## src/rtl/mem_stage.sv

```systemverilog
// mem_stage: MEM stage of the five-stage pipeline; runs loads/stores over a req/ack data bus and stalls while busy.
// Build option: define MEM_MISALIGN_TRAP_EN to fault misaligned half/word accesses instead of force-aligning them.
module mem_stage #(
  parameter int unsigned TIMEOUT_CYCLES = 255
) (
  input  logic        clk,
  input  logic        rst,
  input  logic        mem_read_in,
  input  logic        mem_write_in,
  input  logic [2:0]  funct3_in,
  input  logic [31:0] addr_in,
  input  logic [31:0] wdata_in,
  input  logic        reg_write_in,
  output logic        stall_out,
  output logic        reg_write_out,
  output logic [31:0] read_data_out,
  output logic        fault_out,
  output logic        dbus_req,
  output logic        dbus_we,
  output logic [31:0] dbus_addr,
  output logic [31:0] dbus_wdata,
  output logic [3:0]  dbus_be,
  input  logic [31:0] dbus_rdata,
  input  logic        dbus_ack,
  input  logic        dbus_err
);
  typedef enum logic [1:0] {IDLE = 2'd0, ACCESS = 2'd1, DONE = 2'd2} state_t;

  state_t      state_q, state_d;
  logic [15:0] cnt_q, cnt_d;
  logic        fault_q, fault_d;
  logic [31:0] rdata_q, rdata_d;
  logic        req_q, req_d;
  logic        we_q, we_d;
  logic [31:0] addr_q, addr_d;
  logic [31:0] wdata_q, wdata_d;
  logic [3:0]  be_q, be_d;
  logic [2:0]  f3_q, f3_d;
  logic [1:0]  off_q, off_d;
  logic        mem_op, bad_access, misaligned, timeout;
  logic [16:0] cnt_inc;

  function automatic logic access_legal(input logic is_load, input logic [2:0] f3);
    logic ok;
    case (f3)
      3'b000, 3'b001, 3'b010: ok = 1'b1;
      3'b100, 3'b101:         ok = is_load;
      default:                ok = 1'b0;
    endcase
    return ok;
  endfunction

  function automatic logic [3:0] lane_enables(input logic [2:0] f3, input logic [1:0] off);
    logic [3:0] be;
    case (f3[1:0])
      2'b00:   be = 4'b0001 << off;
      2'b01:   be = off[1] ? 4'b1100 : 4'b0011;
      default: be = 4'b1111;
    endcase
    return be;
  endfunction

  function automatic logic [31:0] store_lanes(input logic [2:0] f3, input logic [31:0] wd);
    logic [31:0] res;
    case (f3[1:0])
      2'b00:   res = {4{wd[7:0]}};
      2'b01:   res = {2{wd[15:0]}};
      default: res = wd;
    endcase
    return res;
  endfunction

  function automatic logic [31:0] load_extend(input logic [2:0] f3, input logic [1:0] off,
                                              input logic [31:0] word);
    logic signed [7:0]  b;
    logic signed [15:0] h;
    logic [31:0]        res;
    b = word[{off, 3'b000} +: 8];
    h = off[1] ? word[31:16] : word[15:0];
    case (f3)
      3'b000:  res = 32'(b);
      3'b100:  res = {24'd0, b};
      3'b001:  res = 32'(h);
      3'b101:  res = {16'd0, h};
      default: res = word;
    endcase
    return res;
  endfunction

`ifdef MEM_MISALIGN_TRAP_EN
  assign misaligned = ((funct3_in[1:0] == 2'b01) && addr_in[0]) ||
                      ((funct3_in[1:0] == 2'b10) && (addr_in[1:0] != 2'b00));
`else
  assign misaligned = 1'b0;
`endif

  assign mem_op     = mem_read_in | mem_write_in;
  assign bad_access = !access_legal(mem_read_in, funct3_in) || misaligned;
  assign cnt_inc    = {1'b0, cnt_q} + 17'd1;
  assign timeout    = cnt_inc >= 17'(TIMEOUT_CYCLES);

  always_comb begin
    state_d = state_q;
    cnt_d   = cnt_q;
    fault_d = 1'b0;
    rdata_d = rdata_q;
    req_d   = req_q;
    we_d    = we_q;
    addr_d  = addr_q;
    wdata_d = wdata_q;
    be_d    = be_q;
    f3_d    = f3_q;
    off_d   = off_q;
    case (state_q)
      IDLE: begin
        cnt_d = '0;
        if (mem_op && bad_access) begin
          state_d = DONE;
          fault_d = 1'b1;
          rdata_d = '0;
        end else if (mem_op) begin
          state_d = ACCESS;
          req_d   = 1'b1;
          we_d    = mem_write_in;
          addr_d  = {addr_in[31:2], 2'b00};
          wdata_d = store_lanes(funct3_in, wdata_in);
          be_d    = lane_enables(funct3_in, addr_in[1:0]);
          f3_d    = funct3_in;
          off_d   = addr_in[1:0];
        end
      end
      ACCESS: begin
        cnt_d = cnt_inc[15:0];
        // Error beats ack; an ack on the last allowed cycle still completes normally.
        if (dbus_err || (!dbus_ack && timeout)) begin
          state_d = DONE;
          req_d   = 1'b0;
          fault_d = 1'b1;
          rdata_d = '0;
        end else if (dbus_ack) begin
          state_d = DONE;
          req_d   = 1'b0;
          if (!we_q) rdata_d = load_extend(f3_q, off_q, dbus_rdata);
        end
      end
      DONE: begin
        state_d = IDLE;
        cnt_d   = '0;
      end
      default: state_d = IDLE;
    endcase
  end

  always_ff @(posedge clk or posedge rst) begin
    if (rst) begin
      state_q <= IDLE;
      cnt_q   <= '0;
      fault_q <= 1'b0;
      rdata_q <= '0;
      req_q   <= 1'b0;
      we_q    <= 1'b0;
      addr_q  <= '0;
      wdata_q <= '0;
      be_q    <= '0;
      f3_q    <= '0;
      off_q   <= '0;
    end else begin
      state_q <= state_d;
      cnt_q   <= cnt_d;
      fault_q <= fault_d;
      rdata_q <= rdata_d;
      req_q   <= req_d;
      we_q    <= we_d;
      addr_q  <= addr_d;
      wdata_q <= wdata_d;
      be_q    <= be_d;
      f3_q    <= f3_d;
      off_q   <= off_d;
    end
  end

  // Gating by rst keeps the combinational outputs at 0 for as long as reset is held.
  assign stall_out     = !rst && (((state_q == IDLE) && mem_op) || (state_q == ACCESS));
  assign reg_write_out = !rst && reg_write_in && !stall_out && !fault_q;
  assign fault_out     = fault_q;
  assign read_data_out = rdata_q;
  assign dbus_req      = req_q;
  assign dbus_we       = we_q;
  assign dbus_addr     = addr_q;
  assign dbus_wdata    = wdata_q;
  assign dbus_be       = be_q;
endmodule

```

## config.mk

```make
export PLATFORM = ihp-sg13g2
export DESIGN_NAME = mem_stage
export DESIGN_NICKNAME = d
export VERILOG_FILES = /design/src/rtl/mem_stage.sv
export SDC_FILE = /design/constraint.sdc
export NUM_CORES = 1
export LEC_CHECK = 0
export BUFFER_PORTS_ARGS = -buffer_cell sg13g2_buf_2
export CORE_MARGIN = 17
export CORE_UTILIZATION = 47
export DETAILED_ROUTE_END_ITERATION = 7
export PLACE_DENSITY = 0.82
export REMOVE_ABC_BUFFERS = 1
export SYNTH_ARGS = -nofsm -noshare
export SYNTH_HDL_FRONTEND = slang
export SYNTH_SLANG_ARGS = --single-unit
```

## constraint.sdc

```tcl
create_clock -name clk -period 2.2 [get_ports clk]
set_input_delay 0.11 -clock clk [delete_from_list [all_inputs] [get_ports clk]]
set_output_delay 0.11 -clock clk [all_outputs]
set_load 0.01 [all_outputs]
```

## ihp-sg13g2_excerpts/config.mk

```make
# Some lines of ihp-sg13g2/config.mk
# A value set with ?= is a default, which the design's own settings replace.
export DONT_USE_CELLS += \
sg13g2_lgcp_1 \
sg13g2_sighold \
sg13g2_slgcp_1 \
sg13g2_dfrbp_2
export IO_PLACER_V ?= Metal2
export IO_PLACER_H ?= Metal3
export MIN_ROUTING_LAYER    ?= Metal2
export MAX_ROUTING_LAYER    ?= Metal5
```

## ihp-sg13g2_excerpts/tech.lef

```lef
# Some lines of ihp-sg13g2/lef/sg13g2_tech.lef
LAYER Metal2
  TYPE ROUTING ;
  DIRECTION VERTICAL ;
  PITCH 0.48 ;
  WIDTH 0.20 ;
END Metal2
LAYER Metal3
  TYPE ROUTING ;
  DIRECTION HORIZONTAL ;
  PITCH 0.42 ;
  WIDTH 0.20 ;
END Metal3
LAYER Metal4
  TYPE ROUTING ;
  DIRECTION VERTICAL ;
  PITCH 0.48 ;
  WIDTH 0.20 ;
END Metal4
LAYER Metal5
  TYPE ROUTING ;
  DIRECTION HORIZONTAL ;
  PITCH 0.42 ;
  WIDTH 0.20 ;
END Metal5
# Some lines of ihp-sg13g2/lef/sg13g2_stdcell.lef
SITE CoreSite
  CLASS CORE ;
  SIZE 0.48 BY 3.78 ;
END CoreSite
```

## ihp-sg13g2_excerpts/setRC.tcl

```tcl
# Some lines of ihp-sg13g2/setRC.tcl
# kohm/um and pF/um, for estimates until the routed wires are extracted.
set_layer_rc -layer Metal2 -resistance 2.53519E-03 -capacitance 1.69121E-04
set_layer_rc -layer Metal3 -resistance 1.54329E-03 -capacitance 1.82832E-04
set_layer_rc -layer Metal4 -resistance 6.31424E-04 -capacitance 1.66454E-04
set_layer_rc -layer Metal5 -resistance 6.84051E-04 -capacitance 8.57431E-05
set_wire_rc -signal -resistance 2.07259E-03 -capacitance 1.73072E-04
set_wire_rc -clock -resistance 2.48603E-03 -capacitance 1.44812E-04
```

## ihp-sg13g2_excerpts/cells.lib

```liberty
/* Excerpt of the cell library that the flow read, with its values unchanged. Cells: for some kinds
   of gate, the type with the most instances after synthesis of the first run. It also covers part
   of the worst setup path after synthesis of the first run. Delay tables are given for some arcs of
   that path, cut to the rows and columns near its slews and loads. Other cells, attributes and
   tables are omitted. */
/* ihp-sg13g2/lib/sg13g2_stdcell_typ_1p20V_25C.lib */
library (sg13g2_stdcell_typ_1p20V_25C) {
  delay_model : table_lookup;
  capacitive_load_unit (1,pf);
  leakage_power_unit : "1pW";
  time_unit : "1ns";
  voltage_unit : "1V";
  nom_temperature : 25;
  nom_voltage : 1.2;
  operating_conditions (sg13g2_stdcell_typ_1p20V_25C) {
    process : 1;
    temperature : 25;
    voltage : 1.2;
  }
  lu_table_template (TIMING_DELAY_7x7ds1) {
    variable_1 : input_net_transition;
    variable_2 : total_output_net_capacitance;
  }
  cell (sg13g2_a21oi_1) {
    area : 9.072;
    cell_leakage_power : 114.477;
    pin (Y) {
      direction : "output";
      function : "!((A1*A2)+B1)";
    }
    pin (A1) {
      direction : "input";
      capacitance : 0.00301392;
    }
    pin (A2) {
      direction : "input";
      capacitance : 0.00304949;
    }
    pin (B1) {
      direction : "input";
      capacitance : 0.00287829;
    }
  }
  cell (sg13g2_buf_8) {
    area : 23.5872;
    pin (X) {
      direction : "output";
      function : "A";
      timing () {
        related_pin : "A";
        timing_sense : positive_unate;
        timing_type : combinational;
        cell_rise (TIMING_DELAY_7x7ds1) {
          index_1 ("0.0186, 0.0966");
          index_2 ("0.001, 0.1872, 0.312");
          values ( \
            "0.0558704, 0.128711, 0.172578", \
            "0.0936785, 0.167695, 0.211413" \
          );
        }
      }
    }
    pin (A) {
      direction : "input";
      capacitance : 0.00856578;
    }
  }
  cell (sg13g2_dfrbpq_1) {
    area : 48.9888;
    cell_leakage_power : 510.516;
    pin (Q) {
      direction : "output";
      function : "IQ";
      timing () {
        related_pin : "CLK";
        timing_sense : non_unate;
        timing_type : rising_edge;
        cell_fall (TIMING_DELAY_7x7ds1) {
          index_1 ("0.0186, 0.0966, 0.174");
          index_2 ("0.001, 0.0234");
          values ( \
            "0.154285, 0.209118", \
            "0.191894, 0.246853", \
            "0.217177, 0.272107" \
          );
        }
      }
    }
    pin (CLK) {
      direction : "input";
      capacitance : 0.00276968;
    }
    pin (D) {
      direction : "input";
      capacitance : 0.00141962;
    }
    pin (RESET_B) {
      direction : "input";
      capacitance : 0.00508666;
    }
    ff (IQ,IQN) {
      clear : "RESET_B'";
      clocked_on : "CLK";
      next_state : "D";
    }
  }
  cell (sg13g2_nand3_1) {
    area : 9.072;
    pin (Y) {
      direction : "output";
      function : "!(A*B*C)";
      timing () {
        related_pin : "B";
        timing_sense : negative_unate;
        timing_type : combinational;
        cell_fall (TIMING_DELAY_7x7ds1) {
          index_1 ("0.0186, 0.0966, 0.174");
          index_2 ("0.001, 0.0234, 0.039");
          values ( \
            "0.0533148, 0.188643, 0.281644", \
            "0.0793009, 0.223065, 0.316535", \
            "0.0964369, 0.254611, 0.349713" \
          );
        }
      }
    }
    pin (A) {
      direction : "input";
      capacitance : 0.00287977;
    }
    pin (B) {
      direction : "input";
      capacitance : 0.00300949;
    }
    pin (C) {
      direction : "input";
      capacitance : 0.00297917;
    }
  }
  cell (sg13g2_nor4_2) {
    area : 21.7728;
    pin (Y) {
      direction : "output";
      function : "!(A+B+C+D)";
      timing () {
        related_pin : "A";
        timing_sense : negative_unate;
        timing_type : combinational;
        cell_rise (TIMING_DELAY_7x7ds1) {
          index_1 ("0.0186, 0.0966, 0.174");
          index_2 ("0.001, 0.0468, 0.078");
          values ( \
            "0.111204, 0.386114, 0.570494", \
            "0.13666, 0.41212, 0.597162", \
            "0.153314, 0.431654, 0.616906" \
          );
        }
      }
      timing () {
        related_pin : "C";
        timing_sense : negative_unate;
        timing_type : combinational;
        cell_rise (TIMING_DELAY_7x7ds1) {
          index_1 ("0.0186, 0.0966, 0.174");
          index_2 ("0.001, 0.0468");
          values ( \
            "0.0914896, 0.366506", \
            "0.115165, 0.392629", \
            "0.13108, 0.416917" \
          );
        }
      }
    }
    pin (A) {
      direction : "input";
      capacitance : 0.00575888;
    }
    pin (B) {
      direction : "input";
      capacitance : 0.00571716;
    }
    pin (C) {
      direction : "input";
      capacitance : 0.00567206;
    }
    pin (D) {
      direction : "input";
      capacitance : 0.00553397;
    }
  }
  cell (sg13g2_o21ai_1) {
    area : 9.072;
    cell_leakage_power : 126.64;
    pin (Y) {
      direction : "output";
      function : "!((A1+A2)*B1)";
      timing () {
        related_pin : "A1";
        timing_sense : negative_unate;
        timing_type : combinational;
        cell_fall (TIMING_DELAY_7x7ds1) {
          index_1 ("0.0186, 0.0966, 0.174");
          index_2 ("0.001, 0.0234, 0.039");
          values ( \
            "0.0463427, 0.141384, 0.206096", \
            "0.0732122, 0.176555, 0.241735", \
            "0.089886, 0.206298, 0.274053" \
          );
        }
      }
    }
    pin (A1) {
      direction : "input";
      capacitance : 0.00337155;
    }
    pin (A2) {
      direction : "input";
      capacitance : 0.0033406;
    }
    pin (B1) {
      direction : "input";
      capacitance : 0.00320963;
    }
  }
  cell (sg13g2_or3_1) {
    area : 12.7008;
    pin (X) {
      direction : "output";
      function : "(A+B+C)";
      timing () {
        related_pin : "B";
        timing_sense : positive_unate;
        timing_type : combinational;
        cell_rise (TIMING_DELAY_7x7ds1) {
          index_1 ("0.174, 0.3294");
          index_2 ("0.001, 0.0234, 0.039");
          values ( \
            "0.126526, 0.195142, 0.23864", \
            "0.163857, 0.234807, 0.278529" \
          );
        }
      }
    }
    pin (A) {
      direction : "input";
      capacitance : 0.00259423;
    }
    pin (B) {
      direction : "input";
      capacitance : 0.00252763;
    }
    pin (C) {
      direction : "input";
      capacitance : 0.00240308;
    }
  }
}
```

* The excerpt's cells in the synthesized netlist of the first run
** Cells by type
- dfrbpq_1 :: count 124, total area 6074.6 µm²
- o21ai_1 :: count 104, total area 943.5 µm²
- a21oi_1 :: count 57, total area 517.1 µm²
- nand3_1 :: count 17, total area 154.2 µm²
- nor4_2 :: count 5, total area 108.9 µm²
- buf_8 :: count 3, total area 70.8 µm²
- or3_1 :: count 1, total area 12.7 µm²
- other types (28) :: count 287, total area 3220.3 µm²
- total :: count 598, total area 11102.0 µm²

* Worst setup path after synthesis of the first run, arc by arc
Ideal clock, no wire load.
** Launch
- Kind :: register to register
- Launch clock arrival :: 0.0000 ns
** Arcs
- dfrbpq_1 :: pins CLK -> Q, transitions rise -> fall, input slew 0.0000 ns, output load 0.0197 pF, arc delay 0.1910 ns
- nor4_2 :: pins A -> Y, transitions fall -> rise, input slew 0.0681 ns, output load 0.0057 pF, arc delay 0.1554 ns
- nand3_1 :: pins B -> Y, transitions rise -> fall, input slew 0.1129 ns, output load 0.0056 pF, arc delay 0.1133 ns
- nor4_2 :: pins C -> Y, transitions fall -> rise, input slew 0.0804 ns, output load 0.0165 pF, arc delay 0.2040 ns
- or3_1 :: pins B -> X, transitions rise -> rise, input slew 0.2012 ns, output load 0.0087 pF, arc delay 0.1568 ns
- buf_8 :: pins A -> X, transitions rise -> rise, input slew 0.0510 ns, output load 0.0589 pF, arc delay 0.0944 ns
- buf_16 :: pins A -> X, transitions rise -> rise, input slew 0.0436 ns, output load 0.0346 pF, arc delay 0.0747 ns
- o21ai_1 :: pins A1 -> Y, transitions rise -> fall, input slew 0.0237 ns, output load 0.0014 pF, arc delay 0.0499 ns
** At the end point
- Data arrival time :: 1.0396 ns
- Data required time :: 2.0774 ns
- Slack :: 1.0377 ns

==> results.tsv, run 1 <==
stage	metric	value	unit
global_route	GRT Overall Usage	10.4	%
global_route	pin count of the biggest net entering global routing	17	
cts	postcts setup bufs	0	
cts	H-tree depth	5	
routing	Vias/cell	5.91	
global_route	vias in the first global route	5909	
routing	Metal3 WL	12000	um
power_and_ir_drop	maximum vdd drop	13.0	mV
finish	leading cell type in the layout, fill and taps excluded	buf_2	
yosys	post-synth cell types	35	
placed_design	Final HPWL DP	19800	um
floorplanning	Core Region	0.0232	mm2
power_and_ir_drop	Pleak	616	nW
cts	total CTS buffers	49	
cts	clk slew on worst S/H paths	20	ps
yosys	Synth Area per Inst	18.6	um2
worst_setup_path	Req. time, crit path	2410	ps
sta	Tmin final	1600	ps
floorplanning	I/O pin count	211	
sta	max-fanout violation count	1	
global_route	Metal2 usage	26.6	%
finish	nets@finish	1074	
routing	DR WL Metal4	1040	um
finish	share of cells above drive strength 1	27.5	%
finish	Layout area overhead	42.7	%
worst_setup_path	CP Data Arrival Time	1810	ps
placed_design	GP Congestion	0.592	
sta	Final period util	72.9	%
sta	Max Slew Vio Count	0	
worst_setup_path	CP Capture Type	register	
floorplanning	DIE HEIGHT	188	um
sta	f_max	0.623	GHz
finish	fin cells	970	
sta	final hold vios	0	
cts	clk buf depth	3	
yosys	FF+latch count, synth	124	
routing	Residual DRC	0	
sta	relative slew slack	84.4	%
job	Max Cap Violations	0	
worst_setup_path	Setup crit start kind	register	
global_route	initial antenna violation count	0	
power_and_ir_drop	P per Cell Area	634	mW/mm2
cts	CTS tree	done	
cts	CTS Root Cell	buf_8	
routing	Metal2 WL	14900	um
floorplanning	Die Wd	188	um
sta	Hold Slack	11.0	ps
cts	clock sink count	124	
global_route	GRT busiest layer	Metal2	
routing	WL/cell	28.8	um
floorplanning	Die ar.	0.0352	mm2
sta	Setup Viol. Count Final	0	
hold_path	Hold/Removal Path Class	in -> reg	
global_route	first-pass GRT wire length	42400	um
routing	via count	5731	
placed_design	dpl cells	838	
sta	worst clock skew	11.7	ps
yosys	Syn Inst Count	598	
routing	total wire length	27900	um
routing	Antenna Nets Post-Route	0	
worst_setup_path	Critical Path Fanout Max	8	
global_route	Metal3 usage	15.9	%
sta	RSZ-0062 raised after global routing	false	
global_route	total grt overflow	0	
global_route	Metal4 Use GR	0.340	%
floorplanning	FP Rows	40	
floorplanning	tap cells	0	
yosys	Ys Warns	1	
routing	Detailed Route Iter0 Violations	381	
floorplanning	Starting Density	48.0	%
placed_design	Port Buf Inserts	208	
routing	drt pass-1 iters	5	
finish	most frequent cells in the layout	buf_2 (209), dfrbpq_1 (124), o21ai_1 (104)	
yosys	area of the mapped netlist	0.0111	mm2
placed_design	Place WS	498	ps
cts	Clock Latency Late Sink	360	ps
yosys	post-synthesis sequential area ratio	54.7	%
yosys	main flop type after synthesis	dfrbpq_1	
finish	Antenna Cells	0	
run_status	status	finished with violations	
sta	worst-margin pin slew	392	ps
worst_setup_path	Crit Path Class	reg -> reg	
run_status	failing checks	fanout limit	
sta	final worst slack	595	ps
[final timing paths]
check / from / endpoint / slack [ps] / cells past startpoint
min in group asynchronous: rst / dbus_wdata[25] / 90 / 2
worst max register to register: cnt_q[10] / read_data_out[20] / 600 / 7
worst min-delay path: wdata_in[24] / dbus_wdata[24] / 10 / 3
worst max-delay path: cnt_q[10] / read_data_out[20] / 600 / 7
max in group asynchronous: rst / read_data_out[20] / 1430 / 5
worst min register to register: dbus_wdata[19] / dbus_wdata[19] / 290 / 2
[layout make-up]
type | instances | area, um2
clock buffer | 49 | 1500
clock inverter | 4 | 21.8
fill | 997 | 7300
inverter | 17 | 92.5
multi-input combinational | 408 | 4380
sequential | 124 | 6070
tie | 2 | 14.5
timing repair buffer | 366 | 3760
[cells in the mapped netlist, types with 3 or more instances]
master / n / area [um2]
mux2_1: 52 / 943
inv_1: 17 / 92.5
nor2b_1: 23 / 209
buf_8: 3 / 70.8
buf_1: 28 / 203
xor2_1: 5 / 72.6
a22oi_1: 8 / 86.8
a221oi_1: 8 / 116
a21o_1: 5 / 63.5
and4_1: 3 / 43.5
nor3_1: 6 / 54.4
and2_1: 14 / 127
a21oi_1: 57 / 517
nand2_1: 41 / 298
buf_2: 12 / 109
nand4_1: 4 / 43.5
and3_1: 3 / 38.1
o21ai_1: 104 / 943
xnor2_1: 10 / 145
nor4_2: 5 / 109
nand2b_1: 17 / 154
buf_16: 3 / 136
nor2_1: 17 / 123
dfrbpq_1: 124 / 6070
nand3_1: 17 / 154
[critical path, cell delays in order, from the launching register on]
cell      delay [ps]
dfrbpq_1         220
nor4_2           180
nand3_1          140
nor4_2           270
buf_1            250
buf_1            220
o21ai_1          110
o21ai_1           70
[flip-flops by register name, indices dropped and copies added, names as in the netlist]
name / cells
off_q: 2
dbus_we: 1
f3_q: 3
cnt_q: 16
read_data_out: 32
dbus_wdata: 32
dbus_req: 1
fault_out: 1
dbus_addr: 30
dbus_be: 4
state_q: 2
[cell families after synthesis]
family | count (synthesis) | synth area share (%)
other | 1 | 0.0654
AO/OA/AOI/OAI | 183 | 15.7
buffers and inverters | 65 | 5.77
XOR/XNOR | 15 | 1.96
AND/OR/NAND/NOR | 157 | 13.0
multiplexers | 53 | 8.84
flip-flops | 124 | 54.7
[what timing repair did]
item                       in CTS  in global routing
hold buffers                   79                  0
hold endpoints to repair       85                  0
setup endpoints to repair       0                  0
gates resized for setup         0                  0
[stage by stage]
step / instance area, um2 / power, W / setup TNS, ps / util (%)
finish: 15800 / 0.0100 / 0 / 68.4
CTS: 15800 / 0.0100 / 0 / 68.4
detailed placement: 13000 / 0.00693 / 0 / 56.3
global placement: 13000 / 0.00687 / 0 / 56.3
floorplan: 10600 / 0.00583 / -29770 / -
global route: 15800 / 0.0105 / 0 / 68.4
[report_power, final]
part	internal (W)	switching, W	total, W
combinational	0.00118	0.00132	0.00250
sequential	0.00422	0.000326	0.00455
clock	0.00216	0.000843	0.00300
total	0.00756	0.00249	0.0100
[metal layers]
layer	vias up	part of all wire [%]
Metal1	2928	-
Metal3	163	43
Metal2	2640	53
Metal4	0	3.7
Metal5	-	0
No activity file was read; power rests on OpenSTA's default activity.
==> run 2: changes to the inputs <==
--- a/config.mk
+++ b/config.mk
@@ -7,9 +7,9 @@
 export LEC_CHECK = 0
 export BUFFER_PORTS_ARGS = -buffer_cell sg13g2_buf_2
 export CORE_MARGIN = 17
-export CORE_UTILIZATION = 47
+export CORE_UTILIZATION = 50
 export DETAILED_ROUTE_END_ITERATION = 7
-export PLACE_DENSITY = 0.82
+export PLACE_DENSITY = 0.83
 export REMOVE_ABC_BUFFERS = 1
 export SYNTH_ARGS = -nofsm -noshare
 export SYNTH_HDL_FRONTEND = slang
==> constraint.sdc (replaced) <==
create_clock -name clk -period 1.6 [get_ports clk]
set_input_delay 0.08 -clock clk [delete_from_list [all_inputs] [get_ports clk]]
set_output_delay 0.08 -clock clk [all_outputs]
set_load 0.01 [all_outputs]
==> run 2 against run 1 <==
Against the previous run: the run still ends with fanout limit unresolved; critical path depth rose by 1; clock skew shrank 3.0 ps; sequential power up 41%; setup slack got worse by 470 ps; hold slack better by 18 ps; first-iteration DRC count is 49% higher; clock power is 40% higher; sequential share of layout area is 0.87 points lower; sequential cell count is the same; largest cell class unchanged; largest power group unchanged.
==> results.tsv, run 2 (synthesized netlist as in run 1, its figures left out) <==
stage	metric	value	unit
floorplanning	tap cells	0	
worst_setup_path	Slowest cell on crit path	dfrbpq_1	
floorplanning	Starting Density	52.1	%
worst_setup_path	Setup crit start kind	register	
global_route	GRT Overall Usage	13.2	%
global_route	first-pass GRT wire length	49700	um
worst_setup_path	buffers and inverters on the worst path	3	
floorplanning	Core Region	0.0213	mm2
global_route	vias in the first global route	6496	
routing	Residual DRC	0	
sta	max-fanout violation count	1	
sta	Tmin final	1480	ps
cts	CTS tree	done	
power_and_ir_drop	Net Sw Power	0.00377	W
power_and_ir_drop	clock network power share	29.5	%
routing	WL/cell	33.5	um
cts	clk buf depth	3	
worst_setup_path	CP Data Arrival Time	1720	ps
worst_setup_path	Critical Path Fanout Max	8	
sta	Hold Slack	29.0	ps
sta	Max Slew Vio Count	0	
sta	f_max	0.677	GHz
worst_setup_path	Req. time, crit path	1840	ps
worst_setup_path	family with the most delay on the worst path	buffers and inverters	
power_and_ir_drop	Pleak	494	nW
cts	postcts setup bufs	0	
power_and_ir_drop	maximum vdd drop	15.4	mV
routing	Antenna Nets Post-Route	0	
global_route	initial antenna violation count	0	
finish	leading cell type in the layout, fill and taps excluded	buf_2	
routing	Metal3 WL	14200	um
power_and_ir_drop	Logic pwr share	25.4	%
run_status	status	finished with violations	
sta	relative slew slack	84.5	%
cts	total CTS buffers	49	
floorplanning	I/O pin count	211	
power_and_ir_drop	Switching Share	26.5	%
cts	H-tree depth	5	
worst_setup_path	Crit Path Class	reg -> reg	
power_and_ir_drop	total design power	0.0142	W
power_and_ir_drop	Pint	0.0104	W
run_status	failing checks	fanout limit	
hold_path	Hold/Removal Path Class	in -> reg	
sta	Final period util	92.4	%
routing	Detailed Route Iter0 Violations	566	
routing	Metal2 WL	17100	um
global_route	total grt overflow	0	
finish	Layout area overhead	46.1	%
sta	Setup Viol. Count Final	0	
routing	DR WL Metal4	1990	um
placed_design	Final HPWL DP	21000	um
cts	Clock Latency Late Sink	370	ps
power_and_ir_drop	P per Cell Area	877	mW/mm2
cts	CTS Root Cell	buf_8	
finish	most frequent cells in the layout	buf_2 (213), dfrbpq_1 (124), o21ai_1 (104)	
job	Max Cap Violations	0	
floorplanning	Die ar.	0.0335	mm2
floorplanning	FP Rows	38	
routing	total wire length	33300	um
cts	clk slew on worst S/H paths	20	ps
global_route	pin count of the biggest net entering global routing	17	
finish	nets@finish	1098	
cts	clock sink count	124	
finish	Final Util	76.1	%
sta	worst-margin pin slew	389	ps
sta	final hold vios	0	
routing	drt pass-1 iters	4	
finish	Antenna Cells	0	
finish	share of cells above drive strength 1	27.4	%
worst_setup_path	Critical Path Max Stage Delay	260	ps
worst_setup_path	CP Capture Type	register	
finish	multi-input gate area in the final layout	0.00438	mm2
placed_design	Port Buf Inserts	208	
placed_design	GP Congestion	0.617	
finish	area occupied by registers	0.00607	mm2
routing	via count	6494	
floorplanning	Die Wd	183	um
floorplanning	DIE HEIGHT	183	um
power_and_ir_drop	sequential power share	45.1	%
sta	worst clock skew	8.78	ps
routing	Vias/cell	6.53	
finish	FILL cells	791	
worst_setup_path	CP Cell Sequence	nor2_1 > o21ai_1 > nand3_1 > buf_1 > buf_1 > buf_1 > o21ai_1 > o21ai_1	
sta	RSZ-0062 raised after global routing	false	
run 2: cell types whose count changed in the layout (fill, tap and decap cells not counted):
cell           delta
buf_8             +1
buf_2             +4
dlygate4sd3_1    +19
run 2: worst register-to-register path: stages, from the launching register on:
cell and delay [ps]:
dfrbpq_1 260, nor2_1 80, o21ai_1 120, nand3_1 200, buf_1 200, buf_1 140
buf_1 140, o21ai_1 140, o21ai_1 70
run 2: power by group through the flow:
stage / registers (W) / clock network (W) / logic [W]
floorplan: 0.00651 / 0 / 0.00151
global placement: 0.00633 / 0 / 0.00317
detailed placement: 0.00636 / 0 / 0.00328
CTS: 0.00634 / 0.00417 / 0.00345
global route: 0.00648 / 0.00434 / 0.00387
finish: 0.00641 / 0.00420 / 0.00361
run 2: repair_timing:
item                      in CTS  in global routing
resized for setup              0                  0
hold buffers                  98                  0
hold endpoints to repair      97                  0
run 2: worst paths after layout:
check                                    start           endpoint  slack, ps  cells after the start
worst max-delay path                state_q[1]   read_data_out[2]        120                      8
worst min-delay path            dbus_rdata[12]  read_data_out[12]         30                      3
worst max register to register      state_q[1]   read_data_out[2]        120                      8
worst min register to register  dbus_wdata[26]     dbus_wdata[26]        290                      2
max in group asynchronous                  rst     dbus_wdata[30]        940                      4
min in group asynchronous                  rst         state_q[1]        130                      2
run 2: metrics by stage:
| stage | setup TNS [ps] | area (um2) | setup WS (ps) | std cells |
|---|---|---|---|---|
| floorplan | -158690 | 10600 | -810 | 551 |
| global placement | 0 | 13100 | 265 | 843 |
| detailed placement | 0 | 13100 | 157 | 843 |
| CTS | 0 | 16200 | 154 | 994 |
| global route | 0 | 16200 | 26.2 | 994 |
| finish | 0 | 16200 | 122 | 994 |
run 2: layout make-up:
type,count,share of cell area [%]
timing repair buffer,390,25.5
multi-input combinational,408,27.0
sequential,124,37.5
tie,2,0.0895
clock buffer,49,9.28
inverter,17,0.571
clock inverter,4,0.134
run 2: layer usage:
layer   track usage, %  vias to the layer above  share of wire, %
Metal1               -                     2992                 -
Metal2            34.5                     3155                51
Metal3            19.3                      347                43
Metal4           0.534                        0               6.0
Metal5               0                        -                 0
==> run 3: changes to the inputs <==
--- a/config.mk
+++ b/config.mk
@@ -5,7 +5,7 @@
 export SDC_FILE = /design/constraint.sdc
 export NUM_CORES = 1
 export LEC_CHECK = 0
-export BUFFER_PORTS_ARGS = -buffer_cell sg13g2_buf_2
+export BUFFER_PORTS_ARGS = -buffer_cell sg13g2_buf_4
 export CORE_MARGIN = 17
 export CORE_UTILIZATION = 50
 export DETAILED_ROUTE_END_ITERATION = 7
==> run 3 against run 2 <==
Against the previous run: the run still ends with fanout limit unresolved; global-route usage fell by 0.20 points; critical path depth fell by 1; sequential power is essentially flat; first-iteration DRC count decreased by 9.9%; hold slack got worse by 3.8 ps; fmax is 2.7% lower; sequential share of layout area shrank 2.4 points; core utilization increased by 5.2 points; register-to-register slack worse by 40 ps; setup slack got worse by 42 ps; via count shrank 3.2%; cell area rose by 6.8%.
==> results.tsv, run 3 (synthesized netlist as in run 1, its figures left out) <==
stage	metric	value	unit
sta	final hold vios	0	
placed_design	GP Congestion	0.617	
job	Max Cap Violations	0	
global_route	GRT Overall Usage	12.9	%
cts	clock sink count	124	
sta	relative slew slack	82.5	%
run_status	status	finished with violations	
global_route	pin count of the biggest net entering global routing	17	
floorplanning	FP Rows	38	
routing	drt pass-1 iters	5	
finish	nets@finish	1097	
placed_design	Final HPWL DP	21200	um
routing	DR WL Metal4	1470	um
cts	clk slew on worst S/H paths	20	ps
hold_path	Hold EP	read_data_out[14]	
power_and_ir_drop	Pint	0.0110	W
power_and_ir_drop	clock network power share	28.4	%
power_and_ir_drop	Net Sw Power	0.00373	W
worst_setup_path	Slowest cell on crit path	or2_1	
placed_design	Place WS	126	ps
floorplanning	Core Region	0.0213	mm2
worst_setup_path	Crit Path Class	reg -> reg	
worst_setup_path	Setup crit start kind	register	
finish	Antenna Cells	0	
cts	postcts setup bufs	0	
worst_setup_path	CP Cell Sequence	buf_1 > nor2_1 > o21ai_1 > or2_1 > buf_1 > buf_2 > mux2_1	
run_status	failing checks	fanout limit	
finish	leading cell type in the layout, fill and taps excluded	buf_4	
power_and_ir_drop	maximum vdd drop	8.03	mV
routing	total wire length	32600	um
global_route	total grt overflow	0	
cts	clk buf depth	3	
cts	total CTS buffers	49	
sta	RSZ-0062 raised after global routing	false	
worst_setup_path	Crit path top cell by count	buf_1	
routing	Residual DRC	0	
worst_setup_path	buffers and inverters on the worst path	3	
hold_path	Min-Delay Startpoint	dbus_rdata[14]	
worst_setup_path	CP Data Arrival Time	1760	ps
routing	via count	6288	
floorplanning	I/O pin count	211	
power_and_ir_drop	Pleak	458	nW
power_and_ir_drop	sequential power share	43.6	%
power_and_ir_drop	P per Cell Area	847	mW/mm2
hold_path	Hold Crit Depth	3	
power_and_ir_drop	Logic pwr share	28.0	%
cts	CTS Root Cell	buf_8	
sta	Final TNS setup	0	ps
routing	Metal2 WL	17200	um
routing	Vias/cell	6.33	
worst_setup_path	Critical Path Max Stage Delay	270	ps
floorplanning	Die ar.	0.0335	mm2
power_and_ir_drop	Switching Share	25.4	%
finish	Layout area overhead	56.0	%
worst_setup_path	Req. time, crit path	1840	ps
global_route	first-pass GRT wire length	48800	um
cts	CTS tree	done	
sta	worst-margin pin slew	438	ps
worst_setup_path	family with the most delay on the worst path	buffers and inverters	
sta	worst clock skew	7.68	ps
routing	Antenna Nets Post-Route	0	
hold_path	Hold/Removal Path Class	in -> reg	
worst_setup_path	Reg-to-Reg End	dbus_addr[14]	
worst_setup_path	cell count of the worst reg-to-reg path	7	
floorplanning	Starting Density	52.1	%
floorplanning	Die Wd	183	um
routing	Metal3 WL	13900	um
sta	max-fanout violation count	1	
sta	Final period util	95.0	%
floorplanning	DIE HEIGHT	183	um
worst_setup_path	CP Capture Type	register	
global_route	initial antenna violation count	0	
sta	f_max	0.658	GHz
routing	WL/cell	32.8	um
worst_setup_path	Critical Path Fanout Max	8	
sta	final worst slack	80.3	ps
cts	H-tree depth	5	
finish	Final Util	81.3	%
cts	Clock Latency Late Sink	370	ps
worst_setup_path	worst flop-to-flop path startpoint	state_q[0]	
sta	Tmin final	1520	ps
floorplanning	tap cells	0	
finish	share of cells above drive strength 1	27.6	%
routing	Detailed Route Iter0 Violations	510	
global_route	vias in the first global route	6390	
sta	Max Slew Vio Count	0	
finish	most frequent cells in the layout	buf_4 (209), dfrbpq_1 (124), o21ai_1 (104)	
worst_setup_path	R2R setup slack	80	ps
placed_design	Port Buf Inserts	208	
sta	Setup Viol. Count Final	0	
run 3: how the worst max path moves through the flow:
stage                    start                end  slack, ps  cells past startpoint
floorplan                  rst           cnt_q[0]       -810                      1
global placement    state_q[0]      dbus_addr[24]        200                      7
detailed placement  state_q[0]   read_data_out[7]        130                      9
CTS                 state_q[0]  read_data_out[20]         80                      9
global route        state_q[0]  read_data_out[17]         10                      9
finish              state_q[0]      dbus_addr[14]         80                      7
run 3: worst reg2reg max path, stage by stage, from the launching register on:
cell and delay (ps):
dfrbpq_1 220, buf_1 140, nor2_1 50, o21ai_1 100, or2_1 270, buf_1 220, buf_2 190, mux2_1 200
run 3: power groups by stage:
stage          registers [W]  logic (W)  clock network [W]
3_3_place_gp         0.00635    0.00369                  0
3_5_place_dp         0.00636    0.00380                  0
5_1_grt              0.00649    0.00438            0.00435
4_1_cts              0.00636    0.00398            0.00414
2_1_floorplan        0.00651    0.00151                  0
6_report             0.00640    0.00411            0.00417
run 3: per-stage QoR:
stage	area [um2]	total power, W	hold slack, ps	cells
floorplan	10600	0.00802	162	551
global placement	14200	0.0100	269	843
detailed placement	14200	0.0102	274	843
CTS	17300	0.0145	2.67	990
global route	17300	0.0152	4.13	993
finish	17300	0.0147	25.2	993
run 3: cell type report:
class                      instances  area [um2]
multi-input combinational        408        4380
clock inverter                     4        21.8
timing repair buffer             389        5230
clock buffer                      49        1500
inverter                          17        92.5
fill                             706        3980
sequential                       124        6070
tie                                2        14.5
run 3: what timing repair did:
action | CTS | global route
hold endpoints to repair | 94 | 3
resized for setup | 0 | 1
hold buffers | 94 | 3
setup endpoints to repair | 0 | 4
run 3: layer usage:
metal / vias up / part of all wire, % / GRT usage, %
Metal3: 267 / 43 / 19.4
Metal1: 2995 / - / -
Metal2: 3026 / 53 / 33.6
Metal4: 0 / 4.5 / 0.387
Metal5: - / 0 / 0
